<file path="src/rtl/swan_pkg.sv">
// Shared sizes, mode encodings and controller state type for the SWAN64 mode controller.
package swan_pkg;
    localparam int BLOCK_SIZE = 64;
    localparam int KEY_SIZE   = 128;

    localparam logic MODE_ECB = 1'b0;
    localparam logic MODE_CBC = 1'b1;

    typedef enum logic [1:0] {
        IDLE  = 2'd0,
        START = 2'd1,
        RUN   = 2'd2,
        HOLD  = 2'd3
    } state_e;
endpackage

</file>
<file path="src/rtl/swan64_chain_reg.sv">
// CBC chaining/IV register plus the pre-whitening XOR applied to incoming plaintext.
// Registered state, combinational whitening path; no flow control of its own.
module swan64_chain_reg
    import swan_pkg::*;
(
    input  logic                  clk,
    input  logic                  rst,
    input  logic                  load_i,
    input  logic [0:BLOCK_SIZE-1] iv_i,
    input  logic                  mode_i,
    input  logic                  upd_i,
    input  logic [0:BLOCK_SIZE-1] upd_dat_i,
    input  logic                  restore_i,
    input  logic [0:BLOCK_SIZE-1] blk_i,
    output logic [0:BLOCK_SIZE-1] blk_o
);
    logic [0:BLOCK_SIZE-1] iv_q;
    logic [0:BLOCK_SIZE-1] chain_q;
    logic [0:BLOCK_SIZE-1] chain_d;

    // A config load restarts chaining; end-of-message or abort rewinds to the stored IV.
    always_comb begin
        chain_d = chain_q;
        if (load_i) begin
            chain_d = iv_i;
        end else if (restore_i) begin
            chain_d = iv_q;
        end else if (upd_i) begin
            chain_d = upd_dat_i;
        end
    end

    always_ff @(posedge clk or posedge rst) begin
        if (rst) begin
            iv_q    <= '0;
            chain_q <= '0;
        end else begin
            if (load_i) begin
                iv_q <= iv_i;
            end
            chain_q <= chain_d;
        end
    end

    assign blk_o = (mode_i == MODE_CBC) ? (blk_i ^ chain_q) : blk_i;
endmodule

</file>
<file path="src/rtl/swan64_mode_ctrl.sv">
// ECB/CBC sequencer for one serial SWAN64K128 core, one block in flight; out_valid at T+2+L.
// Optional RUN watchdog with sticky err under `SWAN_CTRL_TIMEOUT_EN.
module swan64_mode_ctrl
    import swan_pkg::*;
#(
    parameter int CNT_W          = 16,
    parameter int TIMEOUT_CYCLES = 1024
) (
    input  logic                  clk,
    input  logic                  rst,
    input  logic [0:KEY_SIZE-1]   cfg_key,
    input  logic [0:BLOCK_SIZE-1] cfg_iv,
    input  logic                  cfg_mode,
    input  logic                  cfg_load,
    input  logic                  in_valid,
    output logic                  in_ready,
    input  logic [0:BLOCK_SIZE-1] in_data,
    input  logic                  in_last,
    output logic                  out_valid,
    input  logic                  out_ready,
    output logic [0:BLOCK_SIZE-1] out_data,
    output logic                  out_last,
    output logic [CNT_W-1:0]      blk_cnt,
    output logic                  busy,
    output logic                  err,
    output logic                  core_start,
    output logic [0:KEY_SIZE-1]   core_key,
    output logic [0:BLOCK_SIZE-1] core_inp,
    input  logic                  core_ready,
    input  logic [0:BLOCK_SIZE-1] core_out
);
    state_e                state_q, state_d;
    logic [0:KEY_SIZE-1]   key_q;
    logic                  mode_q;
    logic [0:BLOCK_SIZE-1] core_inp_q;
    logic [0:BLOCK_SIZE-1] out_data_q;
    logic [0:BLOCK_SIZE-1] whitened;
    logic                  last_q;
    logic                  out_last_q;
    logic [CNT_W-1:0]      blk_cnt_q;
    logic                  cfg_take;
    logic                  in_hs;
    logic                  core_done;
    logic                  out_hs;
    logic                  msg_end;
    logic                  timeout;

    if (TIMEOUT_CYCLES < 1) begin : g_bad_timeout
        $error("TIMEOUT_CYCLES must be at least 1");
    end

    assign cfg_take  = (state_q == IDLE) && cfg_load;
    assign in_ready  = (state_q == IDLE) && !cfg_load && !rst;
    assign in_hs     = in_valid && in_ready;
    assign core_done = (state_q == RUN) && core_ready;
    assign out_hs    = (state_q == HOLD) && out_ready;
    assign msg_end   = out_hs && out_last_q;

`ifdef SWAN_CTRL_TIMEOUT_EN
    localparam int TMO_W = $clog2(TIMEOUT_CYCLES + 1);

    logic [TMO_W-1:0] tmo_q;
    logic             err_q;

    assign timeout = (state_q == RUN) && !core_ready && (tmo_q == TMO_W'(TIMEOUT_CYCLES - 1));

    always_ff @(posedge clk or posedge rst) begin
        if (rst) begin
            tmo_q <= '0;
            err_q <= 1'b0;
        end else begin
            tmo_q <= (state_q == RUN) ? tmo_q + 1'b1 : '0;
            if (cfg_take) begin
                err_q <= 1'b0;
            end else if (timeout) begin
                err_q <= 1'b1;
            end
        end
    end

    assign err = err_q;
`else
    assign timeout = 1'b0;
    assign err     = 1'b0;
`endif

    always_comb begin
        state_d = state_q;
        unique case (state_q)
            IDLE:    if (in_hs) state_d = START;
            START:   state_d = RUN;
            RUN: begin
                if (core_done) begin
                    state_d = HOLD;
                end else if (timeout) begin
                    state_d = IDLE;
                end
            end
            HOLD:    if (out_ready) state_d = IDLE;
            default: state_d = IDLE;
        endcase
    end

    always_ff @(posedge clk or posedge rst) begin
        if (rst) begin
            state_q <= IDLE;
        end else begin
            state_q <= state_d;
        end
    end

    always_ff @(posedge clk or posedge rst) begin
        if (rst) begin
            key_q      <= '0;
            mode_q     <= MODE_ECB;
            core_inp_q <= '0;
            last_q     <= 1'b0;
            out_data_q <= '0;
            out_last_q <= 1'b0;
            blk_cnt_q  <= '0;
        end else begin
            if (cfg_take) begin
                key_q  <= cfg_key;
                mode_q <= cfg_mode;
            end
            // core_inp stays put from START until the core answers.
            if (in_hs) begin
                core_inp_q <= whitened;
                last_q     <= in_last;
            end
            if (core_done) begin
                out_data_q <= core_out;
                out_last_q <= last_q;
            end else if (out_hs) begin
                out_last_q <= 1'b0;
            end
            if (cfg_take || msg_end || timeout) begin
                blk_cnt_q <= '0;
            end else if (out_hs) begin
                blk_cnt_q <= blk_cnt_q + 1'b1;
            end
        end
    end

    swan64_chain_reg u_chain (
        .clk       (clk),
        .rst       (rst),
        .load_i    (cfg_take),
        .iv_i      (cfg_iv),
        .mode_i    (mode_q),
        .upd_i     (core_done && (mode_q == MODE_CBC)),
        .upd_dat_i (core_out),
        .restore_i (msg_end || timeout),
        .blk_i     (in_data),
        .blk_o     (whitened)
    );

    assign out_valid  = (state_q == HOLD);
    assign out_data   = out_data_q;
    assign out_last   = out_last_q;
    assign blk_cnt    = blk_cnt_q;
    assign busy       = (state_q != IDLE);
    assign core_start = (state_q == START);
    assign core_key   = key_q;
    assign core_inp   = core_inp_q;
endmodule
</file>
<file path="config.mk">
export PLATFORM = ihp-sg13g2
export DESIGN_NAME = swan64_mode_ctrl
export DESIGN_NICKNAME = d
export VERILOG_FILES = /design/src/rtl/swan_pkg.sv /design/src/rtl/swan64_chain_reg.sv /design/src/rtl/swan64_mode_ctrl.sv
export SDC_FILE = /design/constraint.sdc
export NUM_CORES = 1
export LEC_CHECK = 0
export BUFFER_PORTS_ARGS = -buffer_cell sg13g2_buf_2
export CAP_MARGIN = 10
export CORE_MARGIN = 24
export CORE_UTILIZATION = 45
export DETAILED_ROUTE_END_ITERATION = 12
export GPL_TIMING_DRIVEN = 0
export PLACE_DENSITY = 0.72
export SYNTH_ARGS = -nofsm -noshare
export SYNTH_HDL_FRONTEND = slang
export SYNTH_HIERARCHICAL = 1
export SYNTH_SLANG_ARGS = --single-unit
</file>
<file path="constraint.sdc">
create_clock -name clk -period 6.1 [get_ports clk]
set_input_delay 0.305 -clock clk [delete_from_list [all_inputs] [get_ports clk]]
set_output_delay 0.305 -clock clk [all_outputs]
set_load 0.03 [all_outputs]
</file>
==> results.toml, run 1 <==
[power_and_ir_drop]
pwr-share-clk_pct = 19.1
switching_share_pct = 28.2
power_switching_w = 0.00329
vdd_ir_drop_max_v = 0.00510
power_frac_comb_pct = 31.6
internal-power_w = 0.00835
sequentialPowerShare_pct = 49.3
leakage_nw = 2180
p_per_area_mw_per_mm2 = 277

[timing]
clock_skew_ns = 0.0136
drv_fanout = 0
rsz0062_at_grt = "no"
period_minus_slack_ns = 3.36
timing.final.crit_share_pct = 55.1
timing.hold.ws_ns = 0.132
setup_violations = 0
final_hold_viol_count = 0
worstMarginPinSlew_ns = 0.466
timing.slew.headroom_pct = 81.4
max_freq_mhz = 297
finalMaxSlewViolations = 0

[cells_and_area]
seq_area_mm2 = 0.0198
stdcell_area_mm2 = 0.0420
finalNetCount = 2657
drive_above_1_share_pct = 32.5
syn_to_final_growth_pct = 28.8
multi_input_area_mm2 = 0.0106
antenna_cells = 0
nFillCells = 3546
instances_no_fill = 2333

[status]
status = "complete, no violations"

[floorplan]
fp.dieH_um = 317
core_mm2 = 0.0713
rows = 70
n_tap_cell = 0
io_pins = 606
die_area_mm2 = 0.101
start_util_pct = 45.8
die_w_um = 317

[drt]
first_pass_iters = 5
drt-total-wl_um = 91700
ant_nets = 0
wire_per_inst_um = 39.3
via_per_inst = 6.21
drc = 0
drt_iter0_drc = 858
num_vias = 14500

[clock_network]
post-cts-setup-buffers = 0
cts_hold_buf = 0
clkSinkCount = 405
cts_max_level = 3
clk_pin_slew_ns = 0.03
clkLatencyLatePin_ns = 0.36
cts_root_buffer = "buf_8"
cts_resized = 0
cts_tree = "built"
clock_path_buffers = 3
cts_buffers = 60

[grt]
grt_antenna_before_repair = 0
grt_max_degree = 9
grt_pass1_vias = 15400
globalRouteTotalUtil_pct = 11.5
grt-ovfl-total = 0
grt_pass1_wl_um = 130000

[worst_setup_path]
crit_arrival_ns = 3.58
crit_type = "reg2reg"
r2r-start = "state_q[0]"
reg2reg_depth = 15
worstPathMaxFanout = 8
r2r_end = "u_chain/chain_q[2]"
required_ns = 6.32
rrSetupSlack_ns = 2.74
worstSetupStartpointType = "flop"
end_kind = "flop"

[yosys]
seq_area_frac_synth_pct = 60.8
synth_common_cells = "dfrbpq_1 (405), mux2_1 (267), inv_1 (135), nand2_1 (130), a22oi_1 (127)"
synth_area_per_cell_um2 = 21.7
ys_types = 31
synth_fp_nets = 1834
syn-instance-count = 1506
yosysMostFrequentCell = "dfrbpq_1"
synthFlopType = "dfrbpq_1"
yosys_warnings = 4
synth_area_mm2 = 0.0326
yosysTopAreaCell = "dfrbpq_1"
ys_ff_latch = 405
synthTopCellsByArea = "dfrbpq_1 (61%), mux2_1 (15%), a22oi_1 (4.2%)"
synth_top_area_share_pct = 60.8

[place]
dp.cells = 2267
numPortBuffers = 604
hpwl_um = 75800
globalplace.congestion = 0.645
placed_area_mm2 = 0.0392

[min_path]
holdPathStages = 3
hp-start = "cfg_iv[48]"
hold_path_class = "in2reg"
worstHoldEndpoint = "u_chain/iv_q[48]"

[run]
drv_cap = 0
-- logic make-up (layout without fill, tap and decap cells) --
family | after synthesis | in the layout | share of synthesized area, %
other | 1 | 1 | 0.0222
multiplexers | 267 | 267 | 14.8
XOR/XNOR | 64 | 64 | 2.85
buffers and inverters | 233 | 1060 | 6.73
flip-flops | 405 | 405 | 60.8
AO/OA/AOI/OAI | 213 | 213 | 6.67
AND/OR/NAND/NOR | 323 | 323 | 8.07
-- state kept, by name, summed over array words and instances (netlist names) --
signal           cells
mode_q               1
core_key           128
u_chain/chain_q     64
out_data            64
state_q              2
u_chain/iv_q        64
core_inp            64
out_last             1
blk_cnt             16
last_q               1
-- cell type report --
type                            count  share of cell area, %
Clock buffer                       66                   6.61
Inverter                          136                   1.77
Tie cell                            1                 0.0173
Timing Repair Buffer              761                   15.7
Buffer                             97                   3.45
Sequential cell                   405                   47.2
Multi-Input combinational cell    867                   25.2
-- worst max path at each step --
stage	startpoint	end	slack, ns	depth (start not counted)
after detailed placement	core_ready	u_chain/chain_q[4]	2.63	16
final	state_q[0]	u_chain/chain_q[2]	2.74	15
after floorplan	rst	blk_cnt[0]	0.91	1
after global routing	state_q[0]	u_chain/chain_q[2]	2.48	15
after CTS	state_q[0]	u_chain/chain_q[2]	2.70	15
after global placement	rst	core_key[37]	-1.07	2
-- per-layer routing --
| metal | global-route usage (%) | up-vias | routed length (µm) |
|---|---|---|---|
| Metal2 | 26.9 | 7078 | 45500 |
| Metal5 | 0 | - | 0 |
| Metal4 | 0.488 | 0 | 2600 |
| Metal1 | - | 7087 | - |
| Metal3 | 19.4 | 319 | 43700 |
-- worst max-delay path, stage by stage (launching register included) --
cell	delay, ns
dfrbpq_1	0.22
nand3b_1	0.10
buf_1	0.26
buf_2	0.19
buf_1	0.32
buf_2	0.21
buf_1	0.32
nor2_1	0.13
buf_8	0.11
buf_1	0.19
nor3_2	0.13
buf_8	0.12
buf_1	0.38
buf_16	0.18
buf_1	0.22
a22oi_1	0.13
-- power by group through the flow --
stage	Sequential [W]	Clock, W	Combinational [W]
6_report	0.00573	0.00223	0.00368
5_1_grt	0.00582	0.00233	0.00391
4_1_cts	0.00573	0.00223	0.00367
3_5_place_dp	0.00575	0	0.00365
3_3_place_gp	0.00580	0	0.00350
2_1_floorplan	0.00651	0	0.00153
-- metrics by stage --
| step | util [%] | setup TNS (ns) | setup slack (ns) | total power, W |
|---|---|---|---|---|
| floorplan | - | 0 | 0.912 | 0.00804 |
| global placement | 53.5 | -255.45 | -1.07 | 0.00930 |
| detailed placement | 55.1 | 0 | 2.63 | 0.00940 |
| CTS | 59.0 | 0 | 2.70 | 0.0116 |
| global route | 59.0 | 0 | 2.48 | 0.0121 |
| finish | 59.0 | 0 | 2.74 | 0.0116 |
-- layout by cell type (no fill, tap or decap) --
master    instances
mux2_1          267
nand2b_1         64
inv_4             1
buf_2           642
nand4_1           9
nor2b_1           1
nand2_2           1
and3_1            2
buf_1           170
and2_1           12
a21o_1            5
or2_1             1
xnor2_1          64
buf_4            25
nand2_1         130
tielo             1
and4_1            2
nand3b_1          2
inv_1           135
a21oi_1           5
nor3_1            4
buf_8            24
nand3_1          11
buf_16           63
nor2_1           74
nor2_2            1
o21ai_1          76
dfrbpq_1        405
nor4_1            7
a22oi_1         127
nor3_2            2
(Power assumes the default switching activity.)
==> run 2, diff against run 1 <==
Settings changed: ABC_AREA set to 1, PLACE_DENSITY 0.72 to 0.74.
Clock period 6.1 ns to 2.75 ns, I/O delays scaled along.
==> run 2 against run 1 <==
Synthesized area increased by 6.1%. Non-clock buffer count increased by 268. Global-route usage increased by 1.5 points. Clock skew fell by 0.0014 ns. Total power grew 140%. Clock power up 120%. Critical path depth unchanged. Sequential power up 130%. Worst setup slack got worse by 2.5 ns. Synthesized cell count rose by 13%.
==> results.toml, run 2 <==
[yosys]
yosys_warnings = 4
synthTopCellsByArea = "dfrbpq_1 (57%), mux2_1 (13%), nand2_1 (5.7%)"
seq_area_frac_synth_pct = 57.3
synthFlopType = "dfrbpq_1"
syn-instance-count = 1701
synth_fp_nets = 2029
yosysMostFrequentCell = "dfrbpq_1"
ys_types = 28
yosysTopAreaCell = "dfrbpq_1"
ys_ff_latch = 405
synth_area_per_cell_um2 = 20.3
synth_common_cells = "dfrbpq_1 (405), nand2_1 (270), mux2_1 (257), inv_1 (210), a21oi_2 (121)"
synth_top_area_share_pct = 57.3
synth_area_mm2 = 0.0346

[floorplan]
n_tap_cell = 0
die_area_mm2 = 0.106
core_mm2 = 0.0754
die_w_um = 325
fp.dieH_um = 325
start_util_pct = 45.9
rows = 72
io_pins = 606

[timing]
drv_fanout = 0
timing.slew.headroom_pct = 74.5
timing.final.crit_share_pct = 89.9
worstMarginPinSlew_ns = 0.639
setup_violations = 0
fin_ws_ns = 0.278
rsz0062_at_grt = "no"
clock_skew_ns = 0.0122
final_hold_viol_count = 0
finalMaxSlewViolations = 0
period_minus_slack_ns = 2.47
max_freq_mhz = 404

[drt]
via_per_inst = 6.02
wl_metal4_um = 3890
wl_metal2_um = 55600
num_vias = 16800
first_pass_iters = 5
wire_per_inst_um = 39.1
wl_metal3_um = 49800
drt_iter0_drc = 1027
ant_nets = 0
drc = 0
drt-total-wl_um = 109000

[power_and_ir_drop]
leakage_nw = 2180
switching_share_pct = 30.4
p_per_area_mw_per_mm2 = 571
sequentialPowerShare_pct = 46.8
power_frac_comb_pct = 35.1
total_power_w = 0.0276
vdd_ir_drop_max_v = 0.0110
internal-power_w = 0.0192
power_switching_w = 0.00839
pwr-share-clk_pct = 18.1

[cells_and_area]
finalNetCount = 3122
antenna_cells = 0
seq_area_mm2 = 0.0198
syn_to_final_growth_pct = 39.8
layout_common_cells = "buf_2 (645), dfrbpq_1 (405), nand2_1 (270), dlygate4sd3_1 (265), mux2_1 (257)"
instances_no_fill = 2798
multi_input_area_mm2 = 0.0119
stdcell_area_mm2 = 0.0484
fin_util_pct = 64.2
final_common_cell = "buf_2"
largest_register_ffs = 128
drive_above_1_share_pct = 34.4
nFillCells = 3380

[worst_setup_path]
cp_top_family = "buffers and inverters"
cpMostUsedCell = "buf_2"
crit_buf_inv = 11
end_kind = "flop"
critPathMaxStageDelay_ns = 0.27
required_ns = 2.98
crit_type = "reg2reg"
worstSetupStartpointType = "flop"
crit_arrival_ns = 2.70
worstPathMaxFanout = 8
path_cells = "inv_1 -> nand3_1 -> buf_1 -> buf_2 -> buf_2 -> buf_2 -> buf_2 -> nor2b_1 -> inv_1 -> buf_2 -> buf_2 -> buf_8 -> buf_1 -> a21oi_2 -> a21oi_2"
cpMaxStageDelayCell = "buf_1"

[place]
dp.cells = 2466
numPortBuffers = 604
hpwl_um = 79700
globalplace.congestion = 0.646
placed_area_mm2 = 0.0413
place_ws_ns = -0.215

[min_path]
hold_path_class = "in2reg"

[grt]
grt_pass1_vias = 17500
grt_max_degree = 11
grt_pass1_wl_um = 154000
grt_antenna_before_repair = 1
grt-ovfl-total = 0
globalRouteTotalUtil_pct = 13.0

[run]
drv_cap = 0

[clock_network]
cts_tree = "built"
clkSinkCount = 405
cts_root_buffer = "buf_8"
cts_buffers = 60
clock_path_buffers = 3
post-cts-setup-buffers = 0
clk_pin_slew_ns = 0.03
cts_max_level = 3
clkLatencyLatePin_ns = 0.36

[status]
status = "complete, no violations"
run 2: cell families after synthesis:
kind of cell / synth area share [%]
other cells: 0.0210
buf+inv: 8.27
compound gates: 7.28
simple gates: 11.0
xor+xnor: 2.68
flops: 57.3
mux: 13.5
run 2: worst paths after layout:
kind | startpoint | to | slack [ns] | cells after the start
max | state_q[0] | u_chain/chain_q[57] | 0.28 | 15
min | in_data[37] | core_inp[37] | 0.04 | 3
max reg2reg | state_q[0] | u_chain/chain_q[57] | 0.28 | 15
min reg2reg | u_chain/iv_q[46] | u_chain/iv_q[46] | 0.29 | 2
max in group asynchronous | rst | core_key[54] | 1.38 | 7
min in group asynchronous | rst | u_chain/chain_q[21] | 0.41 | 3
run 2: worst min-delay path: stages:
cell and delay (ns):
buf_2 0.06, xnor2_1 0.06, mux2_1 0.11
run 2: routing by layer:
| metal | share of wire [%] | global-route usage (%) | up-vias |
|---|---|---|---|
| Metal5 | 0.062 | 0 | - |
| Metal4 | 3.6 | 0.472 | 6 |
| Metal3 | 46 | 21.0 | 508 |
| Metal2 | 51 | 31.7 | 8286 |
| Metal1 | - | - | 8030 |
run 2: power groups by stage:
| stage | Clock (W) | Combinational [W] | Sequential (W) |
|---|---|---|---|
| 6_report | 0.00500 | 0.00969 | 0.0129 |
| 5_1_grt | 0.00520 | 0.0103 | 0.0131 |
| 4_1_cts | 0.00497 | 0.00951 | 0.0128 |
| 3_5_place_dp | 0 | 0.00923 | 0.0128 |
| 3_3_place_gp | 0 | 0.00880 | 0.0128 |
| 2_1_floorplan | 0 | 0.00425 | 0.0144 |
run 2: repair_timing:
| item | in CTS | in global routing |
|---|---|---|
| endpoints found under the hold margin | 259 | 6 |
| endpoints found under the setup margin | 51 | 24 |
| hold buffers | 259 | 6 |
| pin swaps | 0 | 0 |
| cloned | 0 | 0 |
| gates resized for setup | 3 | 1 |
run 2: area by class of cell:
| type | instances | share of cell area [%] |
|---|---|---|
| Sequential cell | 405 | 41.0 |
| Multi-Input combinational cell | 983 | 24.6 |
| Timing Repair Buffer | 1031 | 22.7 |
| Clock buffer | 66 | 5.74 |
| Buffer | 95 | 3.37 |
| Inverter | 217 | 2.55 |
| Tie cell | 1 | 0.0150 |
run 2: metrics by stage:
stage	TNS, ns	hold WS [ns]
detailed placement	-9.20	0.285
floorplan	0	0.244
global route	0	-0.00428
global placement	-362.23	0.281
CTS	0	0.000313
finish	0	0.0400
==> run 3, diff against run 2 <==
Settings changed: RECOVER_POWER set to 50.
Clock period 2.75 ns to 2 ns, I/O delays scaled along.
==> run 3 against run 2 <==
Clock skew grew 0.0031 ns. Worst hold slack better by 0.012 ns. Sequential power up 38%. Worst setup slack worse by 0.16 ns. Global-route usage up 0.46 points. Clock-buffer cell count did not move. Cell area increased by 1.1%. Critical endpoint is now u_chain/iv_q[26].
==> results.toml, run 3 (same netlist as run 2, synthesis figures left out) <==
[worst_setup_path]
cp_top_family = "buffers and inverters"
required_ns = 2.22
worstSetupStartpointType = "flop"
r2r-start = "state_q[1]"
cpMostUsedCell = "buf_8"
path_cells = "nor2_2 -> nand2_2 -> buf_8 -> inv_1 -> buf_8 -> buf_16 -> buf_4 -> buf_8 -> buf_2 -> buf_4 -> buf_1 -> o21ai_1"
worstPathMaxFanout = 8
cpMaxStageDelayCell = "dfrbpq_1"
critPathMaxStageDelay_ns = 0.21
startpoint = "state_q[1]"
crit_arrival_ns = 2.10
crit_type = "reg2reg"
end_kind = "flop"
crit_buf_inv = 9

[drt]
drt-total-wl_um = 112000
ant_nets = 0
wl_metal4_um = 5440
drt_iter0_drc = 1159
via_per_inst = 6.07
wl_metal3_um = 50000
wire_per_inst_um = 39.3
drc = 0
wl_metal2_um = 56700
first_pass_iters = 5
num_vias = 17300

[timing]
period_minus_slack_ns = 1.88
timing.final.crit_share_pct = 93.9
setup_violations = 0
drv_fanout = 0
max_freq_mhz = 533
worstMarginPinSlew_ns = 0.429
final_hold_viol_count = 0
rsz0062_at_grt = "no"
clock_skew_ns = 0.0153
finalMaxSlewViolations = 0
fin_ws_ns = 0.122
timing.slew.headroom_pct = 82.9

[cells_and_area]
finalNetCount = 3181
layout_common_cells = "buf_1 (417), dfrbpq_1 (405), buf_2 (400), dlygate4sd3_1 (322), nand2_1 (270)"
antenna_cells = 0
stdcell_area_mm2 = 0.0489
drive_above_1_share_pct = 25.2
fin_util_pct = 64.9
syn_to_final_growth_pct = 41.4
final_common_cell = "buf_1"
largest_register_ffs = 128

[floorplan]
io_pins = 606
die_w_um = 325
fp.dieH_um = 325
die_area_mm2 = 0.106
start_util_pct = 45.9
rows = 72
core_mm2 = 0.0754
n_tap_cell = 0

[grt]
grt_max_degree = 9
grt-ovfl-total = 0
grt_antenna_before_repair = 0
grt_pass1_wl_um = 160000
grt_pass1_vias = 18000
globalRouteTotalUtil_pct = 13.5

[clock_network]
clkSinkCount = 405
clock_path_buffers = 3
clk_pin_slew_ns = 0.03
cts_root_buffer = "buf_8"
cts_max_level = 3
clkLatencyLatePin_ns = 0.36
cts_tree = "built"
cts_buffers = 60

[power_and_ir_drop]
vdd_ir_drop_max_v = 0.0198
leakage_nw = 2150
p_per_area_mw_per_mm2 = 768

[min_path]
hold_path_class = "in2reg"
hp-start = "in_data[61]"

[place]
placed_area_mm2 = 0.0413
place_ws_ns = -0.909
hpwl_um = 79700
globalplace.congestion = 0.651
numPortBuffers = 604

[run]
drv_cap = 0

[status]
status = "complete, no violations"
run 3: cell count changes in the layout (fill, tap and decap cells not counted):
cell,delta
buf_8,+2
buf_4,+3
buf_1,+242
dlygate4sd3_1,+57
inv_1,+1
buf_2,-245
inv_2,-1
run 3: final timing paths:
check | to | slack [ns] | cells past startpoint
worst min-delay path | core_inp[61] | 0.05 | 3
worst min register to register | u_chain/iv_q[43] | 0.29 | 2
worst max-delay path | u_chain/iv_q[26] | 0.12 | 12
max in group asynchronous | out_data[53] | 0.50 | 7
worst max register to register | u_chain/iv_q[26] | 0.12 | 12
min in group asynchronous | u_chain/chain_q[7] | 0.26 | 3
run 3: area by class of cell:
class | count | area [µm²]
Fill cell | 3407 | 26400
Tie cell | 1 | 7.26
Timing Repair Buffer | 1091 | 11600
Buffer | 94 | 1620
Multi-Input combinational cell | 983 | 11900
Sequential cell | 405 | 19800
Clock buffer | 66 | 2780
Inverter | 217 | 1230
run 3: timing repair:
item                       CTS  global route
resized for setup           23             4
hold buffers               322             0
setup endpoints to repair  116            49
hold endpoints to repair   378             0
setup buffers                1             0
pin swaps                    1             0
run 3: per-layer routing:
layer,part of all wire (%),track usage (%),vias up
Metal5,0.14,0.0544,-
Metal1,-,-,8134
Metal3,45,21.0,688
Metal4,4.8,0.825,11
Metal2,50,33.3,8500
run 3: worst register-to-register path: stages, from the launching register on:
cell,delay (ns)
dfrbpq_1,0.21
nor2_2,0.12
nand2_2,0.08
buf_8,0.10
inv_1,0.08
buf_8,0.10
buf_16,0.07
buf_4,0.17
buf_8,0.12
buf_2,0.18
buf_4,0.17
buf_1,0.21
o21ai_1,0.13
run 3: through the flow:
step / hold slack (ns) / total power, W / TNS (ns) / std cells
6_report: 0.0517 / 0.0376 / 0 / 2857
5_1_grt: 0.00715 / 0.0389 / 0 / 2857
4_1_cts: 0.00649 / 0.0376 / 0 / 2857
3_5_place_dp: 0.285 / 0.0303 / -64.13 / 2469
3_3_place_gp: 0.282 / 0.0297 / -30.83 / 2305
2_1_floorplan: 0.207 / 0.0256 / 0 / 1701
run 3: where the power goes:
group | total [W] | switching (W) | internal, W
Sequential | 0.0178 | 0.00147 | 0.0163
Combinational | 0.0129 | 0.00764 | 0.00526
Clock | 0.00688 | 0.00247 | 0.00440
Total | 0.0376 | 0.0116 | 0.0260
